==> src/rtl/alu_seq_ctrl.sv <==
// Sequencer that arbitrates two requesters onto one shared multi-cycle ALU and registers its result.
// Optional round-robin arbitration is enabled by defining ALU_SEQ_CTRL_RR_EN (fixed priority to requester 0 otherwise).
module alu_seq_ctrl #(
   parameter int MUL_CYCLES = 4,
   parameter int DIV_CYCLES = 8
) (
   input  logic        clock,
   input  logic        clear_n,
   input  logic        req0_valid,
   input  logic        req1_valid,
   input  logic [4:0]  req0_op,
   input  logic [4:0]  req1_op,
   input  logic [31:0] req0_a,
   input  logic [31:0] req0_b,
   input  logic [31:0] req1_a,
   input  logic [31:0] req1_b,
   output logic        req0_ready,
   output logic        req1_ready,
   output logic [4:0]  alu_op,
   output logic [31:0] alu_a,
   output logic [31:0] alu_b,
   input  logic [63:0] alu_result,
   output logic [31:0] lo,
   output logic [31:0] hi,
   output logic        resp_valid,
   output logic        resp_id,
   output logic        resp_err
);

   localparam logic [1:0] S_IDLE = 2'd0;
   localparam logic [1:0] S_EXEC = 2'd1;
   localparam logic [1:0] S_DONE = 2'd2;

   localparam logic [4:0] OP_MUL = 5'b01111;
   localparam logic [4:0] OP_DIV = 5'b10000;

   logic [1:0]  state;
   logic [3:0]  count;
   logic        owner;
   logic        gnt1;
   logic        accept;
   logic        fin_err;
   logic [4:0]  sel_op;
   logic [31:0] sel_a;
   logic [31:0] sel_b;

   function automatic logic cmd_err(input logic [4:0] op, input logic [31:0] b);
      logic legal;
      legal = (op >= 5'd3 && op <= 5'd11) || (op >= 5'd15 && op <= 5'd18);
      return !legal || (op == OP_DIV && b == 32'd0);
   endfunction

   function automatic logic [3:0] cmd_cycles(input logic [4:0] op, input logic [31:0] b);
      logic [3:0] l;
      l = 4'd1;
      if (!cmd_err(op, b)) begin
         if (op == OP_MUL)      l = 4'(MUL_CYCLES);
         else if (op == OP_DIV) l = 4'(DIV_CYCLES);
      end
      return l;
   endfunction

`ifdef ALU_SEQ_CTRL_RR_EN
   // prio names the requester that wins the next contention; it flips away from whoever was just served
   logic prio;
   assign gnt1 = req1_valid && (!req0_valid || prio);
`else
   assign gnt1 = req1_valid && !req0_valid;
`endif

   assign req0_ready = clear_n && (state == S_IDLE) && req0_valid && !gnt1;
   assign req1_ready = clear_n && (state == S_IDLE) && gnt1;
   assign accept     = req0_ready || req1_ready;

   assign sel_op  = gnt1 ? req1_op : req0_op;
   assign sel_a   = gnt1 ? req1_a  : req0_a;
   assign sel_b   = gnt1 ? req1_b  : req0_b;
   assign fin_err = cmd_err(alu_op, alu_b);

   always_ff @(posedge clock) begin
      if (!clear_n) begin
         state      <= S_IDLE;
         count      <= 4'd0;
         owner      <= 1'b0;
         alu_op     <= 5'd0;
         alu_a      <= 32'd0;
         alu_b      <= 32'd0;
         lo         <= 32'd0;
         hi         <= 32'd0;
         resp_valid <= 1'b0;
         resp_id    <= 1'b0;
         resp_err   <= 1'b0;
`ifdef ALU_SEQ_CTRL_RR_EN
         prio       <= 1'b0;
`endif
      end else begin
         resp_valid <= 1'b0;
         case (state)
            S_IDLE: begin
               if (accept) begin
                  alu_op <= sel_op;
                  alu_a  <= sel_a;
                  alu_b  <= sel_b;
                  owner  <= gnt1;
                  count  <= cmd_cycles(sel_op, sel_b) - 4'd1;
                  state  <= S_EXEC;
`ifdef ALU_SEQ_CTRL_RR_EN
                  prio   <= !gnt1;
`endif
               end
            end
            S_EXEC: begin
               if (count == 4'd0) begin
                  // error completions never expose the ALU output
                  lo         <= fin_err ? 32'd0 : alu_result[31:0];
                  hi         <= fin_err ? 32'd0 : alu_result[63:32];
                  resp_err   <= fin_err;
                  resp_id    <= owner;
                  resp_valid <= 1'b1;
                  state      <= S_DONE;
               end else begin
                  count <= count - 4'd1;
               end
            end
            S_DONE:  state <= S_IDLE;
            default: state <= S_IDLE;
         endcase
      end
   end

endmodule

==> config.mk <==
export PLATFORM = ihp-sg13g2
export DESIGN_NAME = alu_seq_ctrl
export DESIGN_NICKNAME = d
export VERILOG_FILES = /design/src/rtl/alu_seq_ctrl.sv
export SDC_FILE = /design/constraint.sdc
export NUM_CORES = 1
export LEC_CHECK = 0
export ABC_CLOCK_PERIOD_IN_PS = 1380
export BUFFER_PORTS_ARGS = -buffer_cell sg13g2_buf_4
export CORE_MARGIN = 20
export CORE_UTILIZATION = 45
export DETAILED_ROUTE_END_ITERATION = 10
export GPL_TIMING_DRIVEN = 0
export PLACE_DENSITY = 0.79
export SLEW_MARGIN = 20
export SYNTH_ARGS = -nofsm -noshare
export SYNTH_HDL_FRONTEND = slang
export SYNTH_SLANG_ARGS = --single-unit
==> constraint.sdc <==
create_clock -name clock -period 1.38 [get_ports clock]
set_clock_uncertainty 0.1 [all_clocks]
set_input_delay 0.276 -clock clock [delete_from_list [all_inputs] [get_ports clock]]
set_output_delay 0.276 -clock clock [all_outputs]
set_load 0.01 [all_outputs]
==> ihp-sg13g2_excerpts/config.mk <==
# Excerpt of ihp-sg13g2/config.mk
# A value set with ?= is a default, which the design's own settings replace.
export DONT_USE_CELLS += \
sg13g2_lgcp_1 \
sg13g2_sighold \
sg13g2_slgcp_1 \
sg13g2_dfrbp_2
export IO_PLACER_V ?= Metal2
export IO_PLACER_H ?= Metal3
export MIN_ROUTING_LAYER    ?= Metal2
export MAX_ROUTING_LAYER    ?= Metal5
==> ihp-sg13g2_excerpts/tech.lef <==
# Excerpt of ihp-sg13g2/lef/sg13g2_tech.lef
LAYER Metal1
  TYPE ROUTING ;
  DIRECTION HORIZONTAL ;
  PITCH 0.42 ;
  WIDTH 0.16 ;
END Metal1
LAYER Metal2
  TYPE ROUTING ;
  DIRECTION VERTICAL ;
  PITCH 0.48 ;
  WIDTH 0.20 ;
END Metal2
LAYER Metal3
  TYPE ROUTING ;
  DIRECTION HORIZONTAL ;
  PITCH 0.42 ;
  WIDTH 0.20 ;
END Metal3
LAYER Metal4
  TYPE ROUTING ;
  DIRECTION VERTICAL ;
  PITCH 0.48 ;
  WIDTH 0.20 ;
END Metal4
LAYER Metal5
  TYPE ROUTING ;
  DIRECTION HORIZONTAL ;
  PITCH 0.42 ;
  WIDTH 0.20 ;
END Metal5
# Excerpt of ihp-sg13g2/lef/sg13g2_stdcell.lef
SITE CoreSite
  CLASS CORE ;
  SIZE 0.48 BY 3.78 ;
END CoreSite
==> ihp-sg13g2_excerpts/setRC.tcl <==
# Excerpt of ihp-sg13g2/setRC.tcl
# Resistance in kohm and capacitance in pF, per um of wire. Final timing uses extracted values instead.
set_layer_rc -layer Metal2 -resistance 2.53519E-03 -capacitance 1.69121E-04
set_layer_rc -layer Metal3 -resistance 1.54329E-03 -capacitance 1.82832E-04
set_layer_rc -layer Metal4 -resistance 6.31424E-04 -capacitance 1.66454E-04
set_layer_rc -layer Metal5 -resistance 6.84051E-04 -capacitance 8.57431E-05
set_wire_rc -signal -resistance 2.07259E-03 -capacitance 1.73072E-04
set_wire_rc -clock -resistance 2.48603E-03 -capacitance 1.44812E-04
==> ihp-sg13g2_excerpts/cells.lib <==
/* An excerpt, not the whole library; the values are those that the flow read. Cells: for some kinds
   of gate, the type with the most total area after synthesis of the first run. Some cells of the
   worst setup path after synthesis of the first run are included. Delay tables are given for some
   arcs of that path. Everything else is left out. */
/* ihp-sg13g2/lib/sg13g2_stdcell_typ_1p20V_25C.lib */
library (sg13g2_stdcell_typ_1p20V_25C) {
  delay_model : table_lookup;
  capacitive_load_unit (1,pf);
  leakage_power_unit : "1pW";
  time_unit : "1ns";
  voltage_unit : "1V";
  input_threshold_pct_fall : 50;
  input_threshold_pct_rise : 50;
  nom_temperature : 25;
  nom_voltage : 1.2;
  output_threshold_pct_fall : 50;
  output_threshold_pct_rise : 50;
  slew_lower_threshold_pct_fall : 20;
  slew_lower_threshold_pct_rise : 20;
  slew_upper_threshold_pct_fall : 80;
  slew_upper_threshold_pct_rise : 80;
  operating_conditions (sg13g2_stdcell_typ_1p20V_25C) {
    process : 1;
    temperature : 25;
    voltage : 1.2;
  }
  lu_table_template (TIMING_DELAY_7x7ds1) {
    variable_1 : input_net_transition;
    variable_2 : total_output_net_capacitance;
  }
  cell (sg13g2_and2_2) {
    area : 10.8864;
    pin (X) {
      direction : "output";
      function : "(A*B)";
      timing () {
        related_pin : "B";
        timing_sense : positive_unate;
        timing_type : combinational;
        cell_rise (TIMING_DELAY_7x7ds1) {
          index_1 ("0.0186, 0.0966, 0.174, 0.3294, 0.6408, 1.263, 2.5074");
          index_2 ("0.001, 0.0468, 0.078, 0.1296, 0.216, 0.36, 0.6");
          values ( \
            "0.0863817, 0.164218, 0.208246, 0.280281, 0.400073, 0.599395, 0.931629", \
            "0.119986, 0.198528, 0.24261, 0.314469, 0.434329, 0.633674, 0.965843", \
            "0.144608, 0.224905, 0.269037, 0.341002, 0.460875, 0.660283, 0.993076", \
            "0.181627, 0.265615, 0.309697, 0.381248, 0.500942, 0.700111, 1.03208", \
            "0.235511, 0.327055, 0.370792, 0.442369, 0.561368, 0.760781, 1.09274", \
            "0.307934, 0.414085, 0.460001, 0.531162, 0.650285, 0.849322, 1.18049", \
            "0.403586, 0.532255, 0.582371, 0.656539, 0.775702, 0.97391, 1.30546" \
          );
        }
      }
    }
    pin (A) {
      direction : "input";
      capacitance : 0.00253864;
      rise_capacitance : 0.00254264;
      fall_capacitance : 0.00253463;
    }
    pin (B) {
      direction : "input";
      capacitance : 0.00255322;
      rise_capacitance : 0.00261141;
      fall_capacitance : 0.00249503;
    }
  }
  cell (sg13g2_buf_4) {
    area : 14.5152;
    pin (X) {
      direction : "output";
      function : "A";
      timing () {
        related_pin : "A";
        timing_sense : positive_unate;
        timing_type : combinational;
        cell_fall (TIMING_DELAY_7x7ds1) {
          index_1 ("0.0186, 0.0966, 0.174, 0.3294, 0.6408, 1.263, 2.5074");
          index_2 ("0.001, 0.0936, 0.156, 0.2592, 0.432, 0.72, 1.2");
          values ( \
            "0.0624446, 0.126646, 0.162059, 0.219971, 0.3164, 0.47678, 0.744084", \
            "0.0998451, 0.165055, 0.200625, 0.258456, 0.354944, 0.515315, 0.782426", \
            "0.124525, 0.191821, 0.227359, 0.285247, 0.381483, 0.541902, 0.809068", \
            "0.159644, 0.231784, 0.267445, 0.325087, 0.421314, 0.581694, 0.848629", \
            "0.206049, 0.287523, 0.324136, 0.381138, 0.476863, 0.636349, 0.903047", \
            "0.260422, 0.356317, 0.393672, 0.451581, 0.546171, 0.704788, 0.970741", \
            "0.316414, 0.433542, 0.476436, 0.536923, 0.632485, 0.792146, 1.05667" \
          );
        }
      }
    }
    pin (A) {
      direction : "input";
      capacitance : 0.00370215;
      rise_capacitance : 0.0038592;
      fall_capacitance : 0.00354511;
    }
  }
  cell (sg13g2_dfrbpq_1) {
    area : 48.9888;
    cell_leakage_power : 510.516;
    pin (Q) {
      direction : "output";
      function : "IQ";
    }
    pin (CLK) {
      direction : "input";
      capacitance : 0.00276968;
      rise_capacitance : 0.00296935;
      fall_capacitance : 0.00253673;
    }
    pin (D) {
      direction : "input";
      capacitance : 0.00141962;
      rise_capacitance : 0.00140953;
      fall_capacitance : 0.00142972;
    }
    pin (RESET_B) {
      direction : "input";
      capacitance : 0.00508666;
      rise_capacitance : 0.00509659;
      fall_capacitance : 0.00507838;
    }
    ff (IQ,IQN) {
      clear : "RESET_B'";
      clocked_on : "CLK";
      next_state : "D";
    }
  }
  cell (sg13g2_mux2_1) {
    area : 18.144;
    cell_leakage_power : 246.339;
    pin (X) {
      direction : "output";
      function : "(!S*A0)+(S*A1)";
    }
    pin (A0) {
      direction : "input";
      capacitance : 0.00278055;
      rise_capacitance : 0.00282301;
      fall_capacitance : 0.00273808;
    }
    pin (A1) {
      direction : "input";
      capacitance : 0.00288461;
      rise_capacitance : 0.0029269;
      fall_capacitance : 0.00284232;
    }
    pin (S) {
      direction : "input";
      capacitance : 0.00505031;
      rise_capacitance : 0.00509659;
      fall_capacitance : 0.00500403;
    }
  }
  cell (sg13g2_nand2_1) {
    area : 7.2576;
    cell_leakage_power : 81.2456;
    pin (Y) {
      direction : "output";
      function : "!(A*B)";
    }
    pin (A) {
      direction : "input";
      capacitance : 0.00288593;
      rise_capacitance : 0.00292764;
      fall_capacitance : 0.00284422;
    }
    pin (B) {
      direction : "input";
      capacitance : 0.00297812;
      rise_capacitance : 0.00309603;
      fall_capacitance : 0.0028602;
    }
  }
  cell (sg13g2_nand3_1) {
    area : 9.072;
    pin (Y) {
      direction : "output";
      function : "!(A*B*C)";
      timing () {
        related_pin : "C";
        timing_sense : negative_unate;
        timing_type : combinational;
        cell_fall (TIMING_DELAY_7x7ds1) {
          index_1 ("0.0186, 0.0966, 0.174, 0.3294, 0.6408, 1.263, 2.5074");
          index_2 ("0.001, 0.0234, 0.039, 0.0648, 0.108, 0.18, 0.3");
          values ( \
            "0.0571511, 0.192513, 0.285443, 0.439264, 0.696317, 1.12471, 1.839", \
            "0.0828929, 0.223763, 0.317191, 0.471129, 0.728545, 1.15743, 1.87152", \
            "0.099889, 0.250183, 0.344842, 0.499122, 0.756678, 1.18554, 1.8998", \
            "0.123249, 0.295429, 0.395541, 0.55316, 0.811579, 1.24064, 1.95658", \
            "0.153729, 0.37037, 0.482429, 0.65214, 0.919915, 1.35218, 2.06685", \
            "0.191117, 0.4857, 0.621321, 0.817591, 1.11162, 1.56554, 2.29138", \
            "0.248953, 0.650458, 0.832689, 1.07665, 1.42319, 1.93123, 2.70611" \
          );
        }
      }
    }
    pin (A) {
      direction : "input";
      capacitance : 0.00287977;
      rise_capacitance : 0.00291574;
      fall_capacitance : 0.0028438;
    }
    pin (B) {
      direction : "input";
      capacitance : 0.00300949;
      rise_capacitance : 0.00311491;
      fall_capacitance : 0.00290407;
    }
    pin (C) {
      direction : "input";
      capacitance : 0.00297917;
      rise_capacitance : 0.00310025;
      fall_capacitance : 0.00285809;
    }
  }
  cell (sg13g2_nor2b_1) {
    area : 9.072;
    cell_leakage_power : 130.258;
    pin (Y) {
      direction : "output";
      function : "!(A+!B_N)";
    }
    pin (A) {
      direction : "input";
      capacitance : 0.00292348;
      rise_capacitance : 0.00299738;
      fall_capacitance : 0.00284958;
    }
    pin (B_N) {
      direction : "input";
      capacitance : 0.00226593;
      rise_capacitance : 0.00229613;
      fall_capacitance : 0.00223574;
    }
  }
  cell (sg13g2_o21ai_1) {
    area : 9.072;
    cell_leakage_power : 126.64;
    pin (Y) {
      direction : "output";
      function : "!((A1+A2)*B1)";
    }
    pin (A1) {
      direction : "input";
      capacitance : 0.00337155;
      rise_capacitance : 0.00346418;
      fall_capacitance : 0.00327892;
    }
    pin (A2) {
      direction : "input";
      capacitance : 0.0033406;
      rise_capacitance : 0.00352754;
      fall_capacitance : 0.00315366;
    }
    pin (B1) {
      direction : "input";
      capacitance : 0.00320963;
      rise_capacitance : 0.00329962;
      fall_capacitance : 0.00311964;
    }
  }
}
=== Yosys cells after proc, flatten, opt, wreduce, memory -nomap -nowiden ===
Cells that the tools add are included.

* $lt $le $gt $ge: 8
* Equal/unequal tests: 7
* Multiplexer cells: 18
* Add/sub/neg operators: 2
* Reductions and logical operators: 30

{| class="wikitable"
|+ Operator list
! operator !! number
|-
| 32-bit two-way mux || 4
|-
| 32-bit zero test || 2
|-
| 4-bit two-way mux || 8
|-
| 1-bit logical AND || 11
|-
| 5-bit equality test (second input constant) || 2
|-
| 5-bit by 2-bit greater-or-equal comparator with 1-bit output (second input constant) || 2
|-
| 5-bit by 4-bit greater-or-equal comparator with 1-bit output (second input constant) || 2
|-
| 5-bit by 4-bit <= comparator with 1-bit output (second input constant) || 2
|-
| 5-bit <= comparator (second input constant) || 2
|-
| 4-bit one-hot mux with 2 select lines || 1
|-
| 2-bit AND reduction || 4
|-
| 4-bit by 1-bit subtractor with 4-bit output (second input constant) || 2
|-
| 2-bit != test (second input constant) || 3
|-
| 5-bit by 4-bit equality test with 1-bit output (second input constant) || 1
|-
| 1-bit logical OR || 5
|-
| 5-bit two-way mux || 1
|-
| 1-bit zero test || 4
|-
| 4-bit zero test || 1
|-
| 2-bit two-way mux || 2
|-
| 2-bit one-hot mux with 2 select lines || 1
|-
| 3-bit AND reduction || 1
|-
| 2-bit by 1-bit equality test with 1-bit output (second input constant) || 1
|-
| 2-bit zero test || 1
|-
| 2-bit nonzero test || 1
|-
| 1-bit two-way mux || 1
|}

* Register bits after elaboration: 143
* Logic and storage cells: 76
* Output and inout bits: 138
* Bits of input ports: 206

=== Depth between registers and ports, before layout ===
Gate-level depths: netlist of the first run.

* Depth in word-level cells: 15
* Depth in mapped cells: 9
* Depth with buffers taken out: 5

=== Worst setup path after synthesis of the first run ===
No wires, ideal clock.

* Path kind: register to register
* Start: register count[1]
* End: register hi[10]
* Arrival: 1059 ps
* Stages on the path, launching flop included: 10
* Path buffers: 4
* Setup slack: 95 ps
* Library setup time: 126 ps
* Cells stage by stage: dfrbpq_1 > buf_8 > nor4_2 > and2_1 > buf_8 > and2_2 > nand3_1 > buf_4 > buf_8 > o21ai_1

* Longest elaborated chain between the ends: 2

{| class="wikitable"
|+ Ends and longest elaborated chain
! element !! RTL line !! source
|-
| start, declared || 38 || <nowiki>logic [3:0] count;</nowiki>
|-
| start signal, assigned || 105 || <nowiki>count <= cmd_cycles(sel_op, sel_b) - 4'd1;</nowiki>
|-
| start signal, assigned || 122 || <nowiki>count <= count - 4'd1;</nowiki>
|-
| 4-bit zero test || 113 || <nowiki>if (count == 4'd0) begin</nowiki>
|-
| 2-bit AND reduction (no line) || - ||
|-
| end signal, assigned || 116 || <nowiki>hi <= fin_err ? 32'd0 : alu_result[63:32];</nowiki>
|-
| end, declared || 24 || <nowiki>output logic [31:0] hi,</nowiki>
|}

Every way passes these cells.
A chain may end at the register's enable or synchronous reset.

=== Worst setup path in the final report of the first run ===
* Start: register alu_b[21]
* End: register hi[17]

* Longest elaborated chain between the ends: 4

{| class="wikitable"
|+ Ends and longest elaborated chain
! element !! RTL line !! source
|-
| start, declared || 21 || <nowiki>output logic [31:0] alu_b,</nowiki>
|-
| start signal, assigned || 103 || <nowiki>alu_b <= sel_b;</nowiki>
|-
| 32-bit zero test || 50 || <nowiki>return !legal || (op == OP_DIV && b == 32'd0);</nowiki>
|-
| 1-bit logical AND || 50 ||
|-
| 1-bit logical OR || 50 ||
|-
| 32-bit two-way mux || 116 ||
|}

Every way passes these cells.

=== The excerpt's cells in the synthesized netlist of the first run ===
{| class="wikitable"
|+ Instances and area
! library cell !! number !! area (µm²)
|-
| dfrbpq_1 || 143 || 7005.4
|-
| mux2_1 || 68 || 1233.8
|-
| nor2b_1 || 72 || 653.2
|-
| o21ai_1 || 71 || 644.1
|-
| nand2_1 || 68 || 493.5
|-
| nand3_1 || 6 || 54.4
|-
| buf_4 || 2 || 29.0
|-
| and2_2 || 1 || 10.9
|-
| types not in the excerpt (23) || 342 || 2912.0
|-
| all cells || 773 || 13036.4
|}

=== Cell delays on the worst setup path before layout of the first run ===
No wires, ideal clock.

* Path kind: register to register
* Launch clock arrival: 0.0000 ns

{| class="wikitable"
|+ Arcs
! library cell !! pins !! edges !! input slew (ns) !! load (pF) !! cell delay (ns) !! output arrival (ns)
|-
| dfrbpq_1 || CLK->Q || rise->fall || 0.0000 || 0.0084 || 0.1635 || 0.1635
|-
| buf_8 || A->X || fall->fall || 0.0358 || 0.0216 || 0.0785 || 0.2420
|-
| nor4_2 || C->Y || fall->rise || 0.0242 || 0.0090 || 0.1416 || 0.3835
|-
| and2_1 || B->X || rise->rise || 0.1405 || 0.0087 || 0.1380 || 0.5215
|-
| buf_8 || A->X || rise->rise || 0.0508 || 0.0200 || 0.0790 || 0.6004
|-
| and2_2 || B->X || rise->rise || 0.0250 || 0.0045 || 0.0951 || 0.6955
|-
| nand3_1 || C->Y || rise->fall || 0.0289 || 0.0036 || 0.0760 || 0.7716
|-
| buf_4 || A->X || fall->fall || 0.0630 || 0.0632 || 0.1272 || 0.8988
|-
| buf_8 || A->X || fall->fall || 0.0623 || 0.0315 || 0.0947 || 0.9935
|-
| o21ai_1 || A2->Y || fall->rise || 0.0287 || 0.0014 || 0.0652 || 1.0587
|}

* Arrival: 1.0587 ns
* Data required time: 1.1536 ns
* Setup slack: 0.0950 ns

==> results of run 1 <==
==> flip-flops by register name (all words and copies together) (netlist names) <==
| name | count |
|---|---|
| resp_valid | 1 |
| owner | 1 |
| alu_op | 5 |
| resp_id | 1 |
| state | 2 |
| hi | 32 |
| count | 4 |
| alu_b | 32 |
| resp_err | 1 |
| lo | 32 |
| alu_a | 32 |
==> through the flow <==
stage	instances	total power, W	setup WS, ns	utilization	hold slack, ns
floorplan	915	0.007485	0.09496	-	0.1733
global placement	1257	0.008655	-0.3116	0.6734	0.1743
detailed placement	1302	0.008779	-0.6026	0.6850	0.1792
CTS	1447	0.01406	-0.1108	0.8007	-0.04883
global route	1459	0.01476	-0.2527	0.8114	0.07799
finish	1459	0.01433	-0.1436	0.8114	0.09242
==> critical path, cell delays in order (launching register included) <==
cell and delay, ns:
dfrbpq_1 0.21, nor4_2 0.18, and4_1 0.19, nand4_1 0.17, nand3_1 0.10, buf_4 0.12, buf_16 0.08, buf_16 0.07
buf_16 0.07, o21ai_1 0.11
==> power by group <==
part,internal [W],switching (W)
clock network,0.00347,0.00161
logic,0.00155,0.00121
registers,0.00625,0.000239
==> layout by cell type, fill, tap and decap left out, types with 4 or more instances in the layout <==
cell type,synthesis,layout
dfrbpq_2,0,13
tiehi,1,143
inv_1,72,87
nor4_2,1,7
a221oi_1,4,4
or2_1,4,4
and2_2,1,4
nor3_2,0,4
a21oi_1,8,7
buf_4,2,354
nor2b_1,72,71
nor2_1,75,74
dlygate4sd3_1,0,67
o21ai_1,71,71
buf_1,36,73
nand2b_1,5,4
nand4_1,6,6
buf_8,9,45
buf_2,4,13
buf_16,0,27
nor3_1,71,67
nand2_1,68,68
nor4_1,26,20
dfrbpq_1,143,130
mux2_1,68,68
and2_1,7,4
nand3_1,6,6
==> cell usage after synthesis, drive strengths merged <==
master | instances | area (µm²)
a21o | 1 | 12.70
mux2 | 68 | 1234
nor2b | 73 | 665.9
or3 | 1 | 12.70
nand2b | 5 | 45.36
tiehi | 1 | 7.258
o21ai | 71 | 644.1
nand4 | 6 | 65.32
nand2 | 68 | 493.5
nand3 | 6 | 54.43
and4 | 2 | 29.03
nor2 | 75 | 544.3
nor4 | 27 | 304.8
a22oi | 2 | 21.70
or2 | 4 | 36.29
a221oi | 4 | 58.06
and2 | 8 | 74.39
dfrbpq | 143 | 7005
buf | 51 | 538.9
nand3b | 1 | 12.70
or4 | 2 | 29.03
nor3 | 71 | 644.1
and3 | 3 | 38.10
a21oi | 8 | 72.58
inv | 72 | 391.9
==> worst paths after layout <==
| check | slack, ns | startpoint | to | cells after the start |
|---|---|---|---|---|
| setup reg to reg | -0.14 | alu_b[21] | hi[17] | 9 |
| hold reg to reg | 0.19 | lo[31] | lo[31] | 2 |
| hold / removal | 0.09 | req0_a[23] | alu_a[23] | 4 |
| setup / recovery | -0.14 | alu_b[21] | hi[17] | 9 |
==> per-layer routing <==
| metal | vias up | global-route usage | share of wire | wire length [µm] |
|---|---|---|---|---|
| Metal1 | 3908 | - | - | - |
| Metal2 | 3709 | 0.3452 | 0.51 | 23680 |
| Metal3 | 353 | 0.2106 | 0.43 | 20200 |
| Metal4 | 6 | 0.01107 | 0.058 | 2704 |
| Metal5 | - | 0 | 0.00039 | 18 |
==> what timing repair did <==
action,in CTS,in global routing
hold buffers,66,2
cloned,0,0
setup endpoints to repair,137,131
gates resized for setup,65,56
endpoints found under the hold margin,69,3
setup buffers,17,17
pin swaps,15,27
==> kinds of logic (layout without fill, tap and decap cells) <==
kind of cell	count (synthesis)	after routing	share of synthesized area
DFF	143	143	0.5374
other	1	143	0.0005567
buffers and inverters	123	667	0.07140
and+or+nand+nor	352	352	0.2340
muxes	68	68	0.09464
AOI/OAI and AO/OA	86	86	0.06207
==> layout make-up <==
class,instances,area share
Timing Repair Buffer,485,0.3113
Tie cell,143,0.04526
Clock buffer,49,0.06559
Inverter,72,0.01709
Buffer,46,0.02350
Clock inverter,15,0.003560
Sequential cell,143,0.3065
Multi-Input combinational cell,506,0.2272
==> reports/results.ini, run 1 <==
[run_status]
status = complete, but fails checks
violations = fanout limit, setup timing

[sta]
finalCritPeriodShare = 1.104
tightest_slew_ns = 0.3175
period_needed_ns = 1.524
drv_fanout = 1
setup_viol = 80
rsz0062_at_grt = yes
setup_tns_ns = -5.826
achievable-frequency_ghz = 0.6563
hold_viol = 0
finalWorstSetupSlack_ns = -0.1436
drv_slew = 0
slew_headroom = 0.8734

[final_layout]
register_area_um2 = 7029
nNetsFinal = 1652
fillers = 1023
area_growth_pct = 75.91
finalInstanceArea_um2 = 22930
diodes = 0
drive_gt1_frac = 0.3242
multiInputGateArea_um2 = 5211

[yosys]
yosysSeqAreaShare = 0.5374
yosys_warnings = 1
netlist_instances = 773
syn_avg_cell_area_um2 = 16.86
ys_ff_latch = 143
yosysUniqueCellTypes = 31
synth_area_um2 = 13040

[placed_design]
post_dp_cell_area_um2 = 19360
dp_hpwl_mm = 32.84
place_congestion = 0.6378
io_buffers = 342

[worst_setup_path]
critPathArrivalTime_ns = 1.66
worstPathRequired_ns = 1.52
crit_type = reg2reg
endpoint_kind = flop
cp_max_fo = 8
cp-start-kind = flop

[flow_run]
drv_cap = 0

[global_routing]
grt_pass1_vias = 8350
grt.total_usage = 0.1376
grt_pass1_wl_mm = 66.97
antenna_found_initial = 0
overflow = 0
grt_max_degree = 17

[floorplan]
initial_utilization = 0.4613
fp.coreArea_um2 = 28260
die_h_um = 210.2
dieArea_um2 = 44190
dieWidth_um = 210.2
pin_count = 344
core.rowCount = 44
tapcell.inserted = 0

[clock_tree]
clkLatencyLatePin_ns = 0.37
tritoncts = built
cts-htree-levels = 5
clkSinkCount = 143
cts_root_buf = buf_8
cts_made_buffers = 49
cts.path.max_buffers = 3
clkTransAtPathRegs_ns = 0.03

[min_path]
hold_path_class = in2reg

[route]
wl_per_cell_um = 31.94
viasPerCell = 5.467
dr.pass1.iters = 5
drc_errors = 0
num_vias = 7976
drt-total-wl_mm = 46.60
drtAntennaViolNets = 0
first_iter_violations = 624

[power_and_ir_drop]
power.leakage_nw = 587.3
powerDensity_nw_per_um2 = 624.7
irDropWorstVdd_uv = 8574

(Power assumes the default switching activity.)
==> inputs of run 2 (changes only) <==
CTS_CLUSTER_SIZE = 4   (was not set)
RECOVER_POWER = 25   (was not set)
==> run 2 against run 1 <==
The flow still finishes with violations (fanout limit, setup timing). Register-to-register slack worse by 0.02 ns. Routed wire length up 0.11%. Fmax decreased by 1.1%. Clock power hardly changed. Count of clock-buffer cells in the layout did not move. Flip-flop and latch count did not move. Critical path depth unchanged. Combinational power is 2% lower. Die area did not move. Global-route usage unchanged. Critical path type unchanged. Largest power group unchanged.
==> reports/results.ini, run 2 (same netlist as run 1, synthesis figures left out) <==
[run_status]
status = complete, but fails checks
violations = fanout limit, setup timing

[min_path]
hold_path_class = in2reg
min_from = req0_a[23]
holdPathStages = 4
min_to = alu_a[23]

[route]
drt-total-wl_mm = 46.65
route.metal4.wl_mm = 2.512
num_vias = 7952
first_iter_violations = 556
drc_errors = 0
wl_per_cell_um = 31.97
drtAntennaViolNets = 0
drt-metal2-wl_mm = 23.90
viasPerCell = 5.450
dr.pass1.iters = 4
wl_metal3_mm = 20.21

[placed_design]
dp_hpwl_mm = 32.84
place_congestion = 0.6378
dp_slack_ns = -0.6026
io_buffers = 342
post_dp_cell_area_um2 = 19360

[clock_tree]
clkLatencyLatePin_ns = 0.37
cts_made_buffers = 49
clkSinkCount = 143
clkTransAtPathRegs_ns = 0.03
cts-htree-levels = 5
tritoncts = built
cts.path.max_buffers = 3
cts_root_buf = buf_8

[sta]
hold_viol = 0
drv_slew = 0
achievable-frequency_ghz = 0.6493
tightest_slew_ns = 0.3221
setup_viol = 79
finalCritPeriodShare = 1.116
period_needed_ns = 1.540
slew_headroom = 0.8715
rsz0062_at_grt = yes
drv_fanout = 1
finalWorstSetupSlack_ns = -0.1602

[worst_setup_path]
crit-reg2reg-capture = hi[17]
cp_max_fo = 8
reg2reg_setup_slack_ns = -0.16
endpoint_kind = flop
cp-start-kind = flop
r2r.worst_path.cells = 9
critPathArrivalTime_ns = 1.67
worstPathRequired_ns = 1.51
r2r-start = alu_b[21]
crit_type = reg2reg

[final_layout]
nNetsFinal = 1652
fillers = 1049
area_growth_pct = 74.24
layout_common_cells = buf_4, tiehi, dfrbpq_1
diodes = 0
multiInputGateArea_um2 = 5211
register_area_um2 = 7029
mostFrequentLayoutCell = buf_4
drive_gt1_frac = 0.3009
finalInstanceArea_um2 = 22710
final_util = 0.8037

[global_routing]
grt_pass1_wl_mm = 66.97
grt.total_usage = 0.1376
antenna_found_initial = 0
grt_max_degree = 17
grt_pass1_vias = 8350
overflow = 0

[floorplan]
pin_count = 344
die_h_um = 210.2
dieWidth_um = 210.2
tapcell.inserted = 0
fp.coreArea_um2 = 28260
initial_utilization = 0.4613
dieArea_um2 = 44190
core.rowCount = 44

[power_and_ir_drop]
powerDensity_nw_per_um2 = 628.0
irDropWorstVdd_uv = 9479
power.leakage_nw = 591.3

[flow_run]
drv_cap = 0

==> run 2: final cells by class <==
| cell class | count | area share |
|---|---|---|
| multi-input combinational | 506 | 0.2294 |
| buffer | 46 | 0.02372 |
| inverter | 72 | 0.01725 |
| clock inverter | 15 | 0.003595 |
| sequential | 143 | 0.3094 |
| clock buffer | 49 | 0.06622 |
| timing repair buffer | 485 | 0.3047 |
| tie | 143 | 0.04569 |
==> run 2: power by group <==
group | internal (W) | total (W) | switching (W)
clock | 0.00347 | 0.00508 | 0.00161
sequential | 0.00625 | 0.00649 | 0.000233
combinational | 0.00149 | 0.00270 | 0.00121
==> run 2: worst max path at each step <==
| stage | startpoint | to | slack, ns | cells past startpoint |
|---|---|---|---|---|
| 6_report | alu_b[21] | hi[17] | -0.16 | 9 |
| 2_1_floorplan | count[1] | hi[10] | 0.09 | 9 |
| 3_5_place_dp | req1_valid | req1_ready | -0.60 | 8 |
| 5_1_grt | alu_b[8] | hi[17] | -0.25 | 9 |
| 4_1_cts | count[1] | hi[22] | -0.11 | 11 |
| 3_3_place_gp | req1_valid | req1_ready | -0.31 | 6 |
==> run 2: worst max-delay path: stages, from the launching register on <==
cell	delay [ns]
dfrbpq_1	0.21
nor4_2	0.18
and4_1	0.19
nand4_1	0.17
nand3_1	0.10
buf_4	0.12
buf_16	0.08
buf_16	0.07
buf_16	0.07
o21ai_1	0.12
==> run 2: repair_timing <==
action                     in CTS  in global routing
setup endpoints to repair     137                131
hold buffers                   66                  2
pin swaps                      15                 27
resized for setup              65                 56
hold endpoints to repair       69                  3
setup buffers                  17                 17
==> run 2: per-layer routing <==
metal,part of all wire,vias to the layer above,track usage
Metal5,0.00062,-,0
Metal3,0.43,312,0.2106
Metal4,0.054,8,0.01107
Metal1,-,3913,-
Metal2,0.51,3719,0.3452
==> run 2: stage by stage <==
stage / setup TNS, ns / hold WS [ns] / total power [W] / cells
floorplan: 0 / 0.1733 / 0.007485 / 915
global route: -12.74 / 0.07799 / 0.01470 / 1459
global placement: -18.90 / 0.1743 / 0.008655 / 1257
finish: -5.798 / 0.09138 / 0.01427 / 1459
detailed placement: -63.62 / 0.1792 / 0.008779 / 1302
CTS: -4.053 / -0.04883 / 0.01406 / 1447
==> inputs of run 3 (changes only) <==
ABC_AREA = 1   (was not set)
TNS_END_PERCENT = 5   (was not set)
==> run 3 against run 2 <==
The flow still finishes with violations (fanout limit, setup timing). Setup slack got worse by 0.10 ns. Utilization increased by 4.3 points. Die area hardly changed. Count of clock-buffer cells in the layout is the same. Largest cell class unchanged.
==> reports/results.ini, run 3 <==
[yosys]
syn_avg_cell_area_um2 = 15.65
synth_most_common_cell = a21oi_1
ys_ff_latch = 143
synth_top_cells_by_count = a21oi_1, dfrbpq_1, nand2_1
synth_top_cell_area_share = 0.5380
yosysSeqAreaShare = 0.5380
synth_area_leaders = dfrbpq_1, a21oi_1, nand2_1
netlist_instances = 832
synthFlopType = dfrbpq_1
yosys.area.top_type = dfrbpq_1
yosys_warnings = 1
synth_area_um2 = 13020
yosysUniqueCellTypes = 26

[worst_setup_path]
endpoint_kind = flop
r2r.worst_path.cells = 12
critPathArrivalTime_ns = 1.78
cp-start-kind = flop
reg2reg_setup_slack_ns = -0.26
cp-endpoint = lo[20]
worstPathRequired_ns = 1.52
crit-reg2reg-capture = lo[20]
cp_slowest_cell = dfrbpq_1
crit_chain = nor4_2 > nand2_1 > nor2_2 > nand4_1 > nand3_1 > nand2b_1 > buf_2 > buf_8 > buf_8 > buf_16 > nand3_1 > a21oi_1
crit_type = reg2reg
critPathMaxStageDelay_ns = 0.20
cp-startpoint = alu_b[29]
r2r-start = alu_b[29]
cp_max_fo = 8

[clock_tree]
cts.path.max_buffers = 3
clkLatencyLatePin_ns = 0.37
clkSinkCount = 143
cts_made_buffers = 49
tritoncts = built
cts_root_buf = buf_8
clkTransAtPathRegs_ns = 0.03
cts-htree-levels = 5

[global_routing]
grt.total_usage = 0.1501
grt_pass1_vias = 8896
antenna_found_initial = 0
grt_pass1_wl_mm = 73.30
overflow = 0
grt_max_degree = 17

[run_status]
status = complete, but fails checks
violations = fanout limit, setup timing

[route]
dr.pass1.iters = 5
drt-total-wl_mm = 54.89
drt-metal2-wl_mm = 27.75
num_vias = 9278
viasPerCell = 5.982
first_iter_violations = 909
wl_per_cell_um = 35.39
drc_errors = 0
highest_layer = Metal5
route.metal4.wl_mm = 5.254
wl_metal3_mm = 21.86
drtAntennaViolNets = 0

[sta]
finalWorstSetupSlack_ns = -0.2644
slew_headroom = 0.8848
drv_fanout = 1
period_needed_ns = 1.644
achievable-frequency_ghz = 0.6081
finalCritPeriodShare = 1.192
rsz0062_at_grt = yes
drv_slew = 0
setup_viol = 120
hold_viol = 0
tightest_slew_ns = 0.2888

[power_and_ir_drop]
power.leakage_nw = 561.8
irDropWorstVdd_uv = 12710
totalPowerFinal_w = 0.01374
powerDensity_nw_per_um2 = 574.3

[floorplan]
dieWidth_um = 210.1
pin_count = 344
initial_utilization = 0.4607
fp.coreArea_um2 = 28260
dieArea_um2 = 44140
core.rowCount = 44
die_h_um = 210.1
tapcell.inserted = 0

[placed_design]
place_congestion = 0.6300
placed_cells = 1381
post_dp_cell_area_um2 = 19670
io_buffers = 343
dp_hpwl_mm = 34.87

[final_layout]
finalInstanceArea_um2 = 23920
fillers = 916
drive_gt1_frac = 0.3378
nNetsFinal = 1744
diodes = 0
layout_common_cells = buf_4, a21oi_1, tiehi
layoutNonFillerInstCount = 1551
area_growth_pct = 83.70
mostFrequentLayoutCell = buf_4

[min_path]
hold_path_class = in2reg
min_from = req0_a[8]

[flow_run]
drv_cap = 0

-- run 3: changes by cell type after synthesis, moves of 50 or more --
cell      change
inv_1        -50
nand3_1      +61
a21oi_1     +165
nand2_1      +60
mux2_1       -68
nor3_1       -70
nand2b_1     +53
-- run 3: per-layer routing --
layer	track usage	up-vias
Metal1	-	4216
Metal2	0.3960	4443
Metal5	0	-
Metal3	0.2166	611
Metal4	0.009574	8
-- run 3: worst min-delay path by stage --
stage / slack [ns] / to / cells after the start
floorplan: 0.17 / resp_id / 2
detailed placement: 0.19 / resp_id / 2
CTS: 0.0007 / alu_a[6] / 3
finish: 0.02 / alu_a[8] / 3
global placement: 0.19 / resp_id / 2
global route: -0.003 / alu_a[6] / 3
-- run 3: worst max-delay path: cells and delay by family (launching register included) --
family | cells | cell delay [ns]
compound gates | 1 | 0.07
buf+inv | 4 | 0.39
flops | 1 | 0.20
simple gates | 7 | 0.75
-- run 3: area by class of cell --
cell class / count / area, µm² / area share
clock buffer: 49 / 1504 / 0.06289
multi-input combinational: 595 / 5452 / 0.2280
buffer: 65 / 1085 / 0.04536
clock inverter: 15 / 81.65 / 0.003414
timing repair buffer: 515 / 7528 / 0.3147
inverter: 26 / 203.2 / 0.008496
tie: 143 / 1038 / 0.04339
sequential: 143 / 7025 / 0.2937
-- run 3: kinds of logic (layout without fill, tap and decap cells) --
family                    Yosys count  in the layout  share of synthesized area
xor gates and xnor gates            2              2                   0.002230
AOI/OAI and AO/OA                 260            260                     0.1814
other                               1            143                  0.0005574
and+or+nand+nor                   333            333                     0.2150
DFF                               143            143                     0.5380
buffers and inverters              93            670                    0.06271
-- run 3: repair_timing --
item	CTS	global route
endpoints found under the setup margin	134	135
resized for setup	142	93
hold buffers	62	3
pin swaps	27	36
setup buffers	24	20
hold endpoints to repair	62	3
-- run 3: per-stage QoR --
stage	util	hold slack [ns]	setup TNS [ns]	worst slack, ns
after CTS	0.8276	0.0007165	-6.639	-0.1426
after global routing	0.8463	-0.002798	-26.13	-0.3611
after detailed placement	0.6961	0.1929	-66.12	-0.7633
after global placement	0.6797	0.1902	-32.45	-0.5957
after floorplan	-	0.1666	-2.252	-0.07157
final	0.8463	0.02008	-16.87	-0.2644
-- run 3: power breakdown --
group | internal [W] | switching [W] | total (W)
registers | 0.00596 | 0.000143 | 0.00610
logic | 0.00138 | 0.00109 | 0.00247
clock network | 0.00347 | 0.00169 | 0.00516
